### src/rtl/rf_pkg.sv
// Shared sizes and the writeback request payload for the PE register file.
package rf_pkg;

    localparam int unsigned XLEN       = 32;
    localparam int unsigned NREGS      = 32;
    localparam int unsigned RIDX_W     = $clog2(NREGS);
    localparam int unsigned FIFO_DEPTH = 2;

    typedef struct packed {
        logic [RIDX_W-1:0] rd;
        logic [XLEN-1:0]   data;
    } wb_req_t;

endpackage : rf_pkg

### src/rtl/wb_fifo.sv
// Small synchronous FIFO of writeback requests; count is kept apart from the wrapping pointers.
module wb_fifo
    import rf_pkg::*;
#(
    parameter int unsigned DEPTH = 2,
    parameter int unsigned CNT_W = $clog2(DEPTH + 1)
) (
    input  logic             clk,
    input  logic             rst,
    input  logic             push_i,
    input  wb_req_t          wdata_i,
    input  logic             pop_i,
    output wb_req_t          rdata_o,
    output logic             full_o,
    output logic             empty_o,
    output logic [CNT_W-1:0] count_o
);

    localparam int unsigned PTR_W = (DEPTH > 1) ? $clog2(DEPTH) : 1;

    wb_req_t          mem_q [DEPTH];
    logic [PTR_W-1:0] head_q, head_d;
    logic [PTR_W-1:0] tail_q, tail_d;
    logic [CNT_W-1:0] count_q, count_d;

    // Pointer and occupancy update; depth is a power of two so pointers wrap naturally.
    always_comb begin
        head_d  = head_q;
        tail_d  = tail_q;
        count_d = count_q;
        if (push_i) begin
            tail_d = tail_q + PTR_W'(1);
        end
        if (pop_i) begin
            head_d = head_q + PTR_W'(1);
        end
        case ({push_i, pop_i})
            2'b10:   count_d = count_q + CNT_W'(1);
            2'b01:   count_d = count_q - CNT_W'(1);
            default: count_d = count_q;
        endcase
    end

    // Control state, cleared on reset so buffered entries are discarded.
    always_ff @(posedge clk) begin
        if (rst) begin
            head_q  <= '0;
            tail_q  <= '0;
            count_q <= '0;
        end else begin
            head_q  <= head_d;
            tail_q  <= tail_d;
            count_q <= count_d;
        end
    end

    // Entry storage; contents are only observed while the FIFO is non-empty.
    always_ff @(posedge clk) begin
        if (push_i) begin
            mem_q[tail_q] <= wdata_i;
        end
    end

    assign rdata_o = mem_q[head_q];
    assign full_o  = (count_q == CNT_W'(DEPTH));
    assign empty_o = (count_q == '0);
    assign count_o = count_q;

endmodule : wb_fifo

### src/rtl/reg_write_bank.sv
// Write side of the PE register file: buffers writebacks and commits one per idle-read cycle.
module reg_write_bank
    import rf_pkg::*;
#(
    parameter int unsigned FIFO_DEPTH = rf_pkg::FIFO_DEPTH,
    parameter int unsigned CNT_W      = $clog2(FIFO_DEPTH + 1)
) (
    input  logic                    clk,
    input  logic                    rst,
    input  logic                    wb_valid,
    output logic                    wb_ready,
    input  logic [RIDX_W-1:0]       wb_rd,
    input  logic [XLEN-1:0]         wb_data,
    input  logic                    read_busy,
    output logic [NREGS*XLEN-1:0]   regs_flat,
    output logic                    wb_complete,
    output logic [CNT_W-1:0]        wb_pending
);

    logic [XLEN-1:0] regs_q [NREGS];
    logic [XLEN-1:0] regs_d [NREGS];
    logic            complete_q;
    logic            push;
    logic            pop;
    logic            fifo_full;
    logic            fifo_empty;
    wb_req_t         push_req;
    wb_req_t         head_req;

    // Ready depends only on occupancy so a full FIFO always stalls at least one cycle.
    assign wb_ready = !rst && !fifo_full;
    assign push     = wb_valid && wb_ready;
    assign pop      = !fifo_empty && !read_busy;

    assign push_req.rd   = wb_rd;
    assign push_req.data = wb_data;

    wb_fifo #(
        .DEPTH (FIFO_DEPTH),
        .CNT_W (CNT_W)
    ) u_fifo (
        .clk     (clk),
        .rst     (rst),
        .push_i  (push),
        .wdata_i (push_req),
        .pop_i   (pop),
        .rdata_o (head_req),
        .full_o  (fifo_full),
        .empty_o (fifo_empty),
        .count_o (wb_pending)
    );

    // Commit the FIFO head into the register array; x0 is hardwired to zero.
    always_comb begin
        regs_d = regs_q;
        if (pop && (head_req.rd != '0)) begin
            regs_d[head_req.rd] = head_req.data;
        end
    end

    // Register array and commit-complete pulse.
    always_ff @(posedge clk) begin
        if (rst) begin
            for (int k = 0; k < NREGS; k++) begin
                regs_q[k] <= '0;
            end
            complete_q <= 1'b0;
        end else begin
            regs_q     <= regs_d;
            complete_q <= pop;
        end
    end

    assign wb_complete = complete_q;

    // Flatten for the read mux: register k lands at [k*XLEN +: XLEN].
    for (genvar k = 0; k < NREGS; k++) begin : g_flat
        assign regs_flat[k*XLEN +: XLEN] = regs_q[k];
    end

endmodule : reg_write_bank

### config.mk
export PLATFORM = ihp-sg13g2
export DESIGN_NAME = reg_write_bank
export DESIGN_NICKNAME = d
export VERILOG_FILES = /design/src/rtl/rf_pkg.sv /design/src/rtl/wb_fifo.sv /design/src/rtl/reg_write_bank.sv
export SDC_FILE = /design/constraint.sdc
export NUM_CORES = 2
export LEC_CHECK = 0
export BUFFER_PORTS_ARGS = -buffer_cell sg13g2_buf_2
export CAP_MARGIN = 40
export CORE_AREA = 18 18 537 333
export DETAILED_ROUTE_END_ITERATION = 6
export DIE_AREA = 0 0 555 351
export PLACE_DENSITY = 0.82
export REMOVE_ABC_BUFFERS = 1
export SLEW_MARGIN = 25
export SYNTH_ARGS = -nofsm -noshare
export SYNTH_HDL_FRONTEND = slang
export SYNTH_HIERARCHICAL = 1
export SYNTH_SLANG_ARGS = --single-unit
### constraint.sdc
create_clock -name clk -period 1.85 [get_ports clk]
set_clock_uncertainty 0.1 [all_clocks]
set_input_delay 0 -clock clk [delete_from_list [all_inputs] [get_ports clk]]
set_output_delay 0 -clock clk [all_outputs]
set_load 0.02 [all_outputs]
==> reports/summary.txt <==
outcome - complete, but fails checks
failing checks - fanout limit
Starting DRT DRC Count - 1,921
Well-Tap Cells - 0
Clock Path Buffers - 4
leakage dissipation - 3950 nW
Core ar. - 162,600 µm²
RSZ-0062 raised after global routing - false
Worst Setup End Kind - register
dpl cells - 6,009
later-pin clock latency in the skew report - 420 ps
Worst-Margin Slew - 293.3 ps
share of post-route cells with drive strength above 1 - 0.2452
Slew Limit Fails - 0
Die Area - 194,800 µm²
worst hold margin - 79.83 ps
Mapped Area - 88,520 µm²
first-pass iteration count of the detailed router - 5
Post-Layout Cell Count - 6,246
max-fanout violation count - 1
Max Fclk - 563.5 MHz
Synth Register Bits - 1,072
worst relative slew slack - 0.8830
number of global-route vias before repair - 36,200
slowest stage cell, crit path - buf_1
CTS sink cnt - 1,072
DRC Markers - 0
Final min period - 1775 ps
Antenna Nets Post-Route - 0
max-cap violations - 0
initial antenna violation count - 1
register area share after synthesis - 0.5932
Final Hold Vio Count - 0
row count - 83
CP bufs+invs - 4
first-pass GRT wire length - 333,100 µm
I/O pin count - 1,069
total track usage - 0.1546
largest net degree at the start of global routing - 17
Pwr Density - 552.8 nW/µm²
period utilization - 0.9593
total number of vias - 34,270
Area Growth Syn to Fin - 30.25%
GRT Residual Overflow - 0
family with the most delay on the worst path - buffers and inverters
cell taking the most area after synthesis - dfrbpq_1
Via density - 5.487
mean area per synthesized cell - 24.00 µm²
clock transition at the registers of the reported paths - 30 ps
Initial Util - 0.5443
CP cell instances - buf_1, buf_1, mux2_1, nor2b_1, buf_8, buf_1, mux2_1
die width - 555 µm
drt wl/cell - 38.62 µm
CTS tree - done
gate count after technology mapping - 3,688
crit-path most repeated cell - buf_1
nets - 6,282
Final Setup Violations - 0
VDD IR-drop max - 16,140 µV
final WL - 241,200 µm
chip height - 351 µm
HPWL Detailed - 190,000 µm
largest cells by area after synthesis - dfrbpq_1, mux2_1, nor2b_1, buf_16, buf_8
Hold Path Origin - read_busy
share of the synthesized area in the top cell type - 0.5932
worst path required time - 2050 ps
Yosys cell types - 23
CP arrival - 1970 ps
WS Path Type - register to register
TNS Setup - 0 ps
GP Congestion - 0.6201
PortBufs - 1,036
max incr delay on CP - 260 ps
Inserted Clock Buffers - 183
clock root buffer master - buf_16
CP Max Fanout - 8
hold crit path type - primary input to register
CTS HTree Levels - 5
element type at the critical path start - register
yosys warns - 4
## layout make-up
type | instances | area (µm²)
antenna | 1 | 5.443
sequential | 1072 | 52520
multi-input combinational | 2189 | 29940
clock buffer | 189 | 8573
fill | 6584 | 47340
tie | 1104 | 8012
timing repair buffer | 1691 | 16250
## registers in the layout, summed over array words and instances, names as in the netlist, named ones only
| signal | count |
|---|---|
| regs_flat | 992 |
| u_fifo/mem_q | 74 |
| u_fifo/count_o | 2 |
| u_fifo/head_q | 1 |
| u_fifo/tail_q | 1 |
| wb_complete | 1 |
## path summary, 6_finish.rpt
check,to,slack (ps),cells past startpoint
max,regs_flat[597]$_SDFFE_PP0P_,80,7
min,wb_complete$_SDFF_PP0_,80,3
max reg2reg,regs_flat[597]$_SDFFE_PP0P_,80,7
min reg2reg,u_fifo/mem_q[0][14]$_DFFE_PP_,220,1
## cell usage in the layout (no fill, tap or decap), types with 32 or more instances in the layout
cell type / synthesis / final
buf_1: 141 / 320
buf_16: 35 / 191
buf_2: 126 / 1211
buf_4: 64 / 62
buf_8: 58 / 53
dfrbpq_1: 1072 / 1071
dlygate4sd3_1: 0 / 43
mux2_1: 1097 / 1096
nor2b_1: 1031 / 1031
tiehi: 2 / 1072
tielo: 1 / 32
## cells by family after synthesis
| logic type | after synthesis | synth area share |
|---|---|---|
| AO/OA/AOI/OAI | 1 | 0.0001225 |
| XOR/XNOR | 4 | 0.0006559 |
| buffers and inverters | 424 | 0.06835 |
| flip-flops | 1072 | 0.5932 |
| multiplexers | 1104 | 0.2264 |
| other | 3 | 0.0002460 |
| AND/OR/NAND/NOR | 1080 | 0.1110 |
## worst min-delay path: stages
cell,delay (ps)
dlygate4sd3_1,390
buf_2,120
nor3_1,40
## metal layers
layer	track usage	wire, µm	vias up
Metal5	0	183	-
Metal4	0.008291	8486	14
Metal3	0.2623	112800	821
Metal2	0.3581	119800	16370
Metal1	-	-	17070
## timing repair
action / 4_1_cts / 5_1_grt
pin swaps: 1 / 2
hold buffers: 43 / 0
setup buffers: 3 / 1
resized for setup: 1 / 6
hold endpoints to repair: 92 / 0
gates cloned: 0 / 0
endpoints found under the setup margin: 52 / 115
## Yosys cell counts
cell type / n
a22oi_1: 1
and2_1: 3
buf_1: 141
buf_16: 35
buf_2: 126
buf_4: 64
buf_8: 58
dfrbpq_1: 1072
mux2_1: 1097
mux2_2: 7
nand2_2: 1
nand3_1: 15
nand4_1: 16
nor2_1: 10
nor2_2: 1
nor2b_1: 1031
nor2b_2: 1
nor3_1: 1
nor3_2: 1
tiehi: 2
tielo: 1
xnor2_1: 3
xor2_1: 1
## where the power goes
part           switching (W)  internal [W]
combinational        0.00494       0.00306
sequential          0.000497        0.0330
clock                0.00734        0.0149
total                 0.0128        0.0510
## per-stage QoR
step	area, µm²	total power, W	setup slack, ps	util
5_1_grt	115300	0.06514	12.35	0.7089
3_3_place_gp	105900	0.04141	-210.8	0.6513
4_1_cts	115300	0.06359	10.76	0.7088
2_1_floorplan	90460	0.03690	-1300	-
6_report	115300	0.06374	75.35	0.7089
3_5_place_dp	106000	0.04153	-271.7	0.6515
Power figures use the tool's default switching activity.
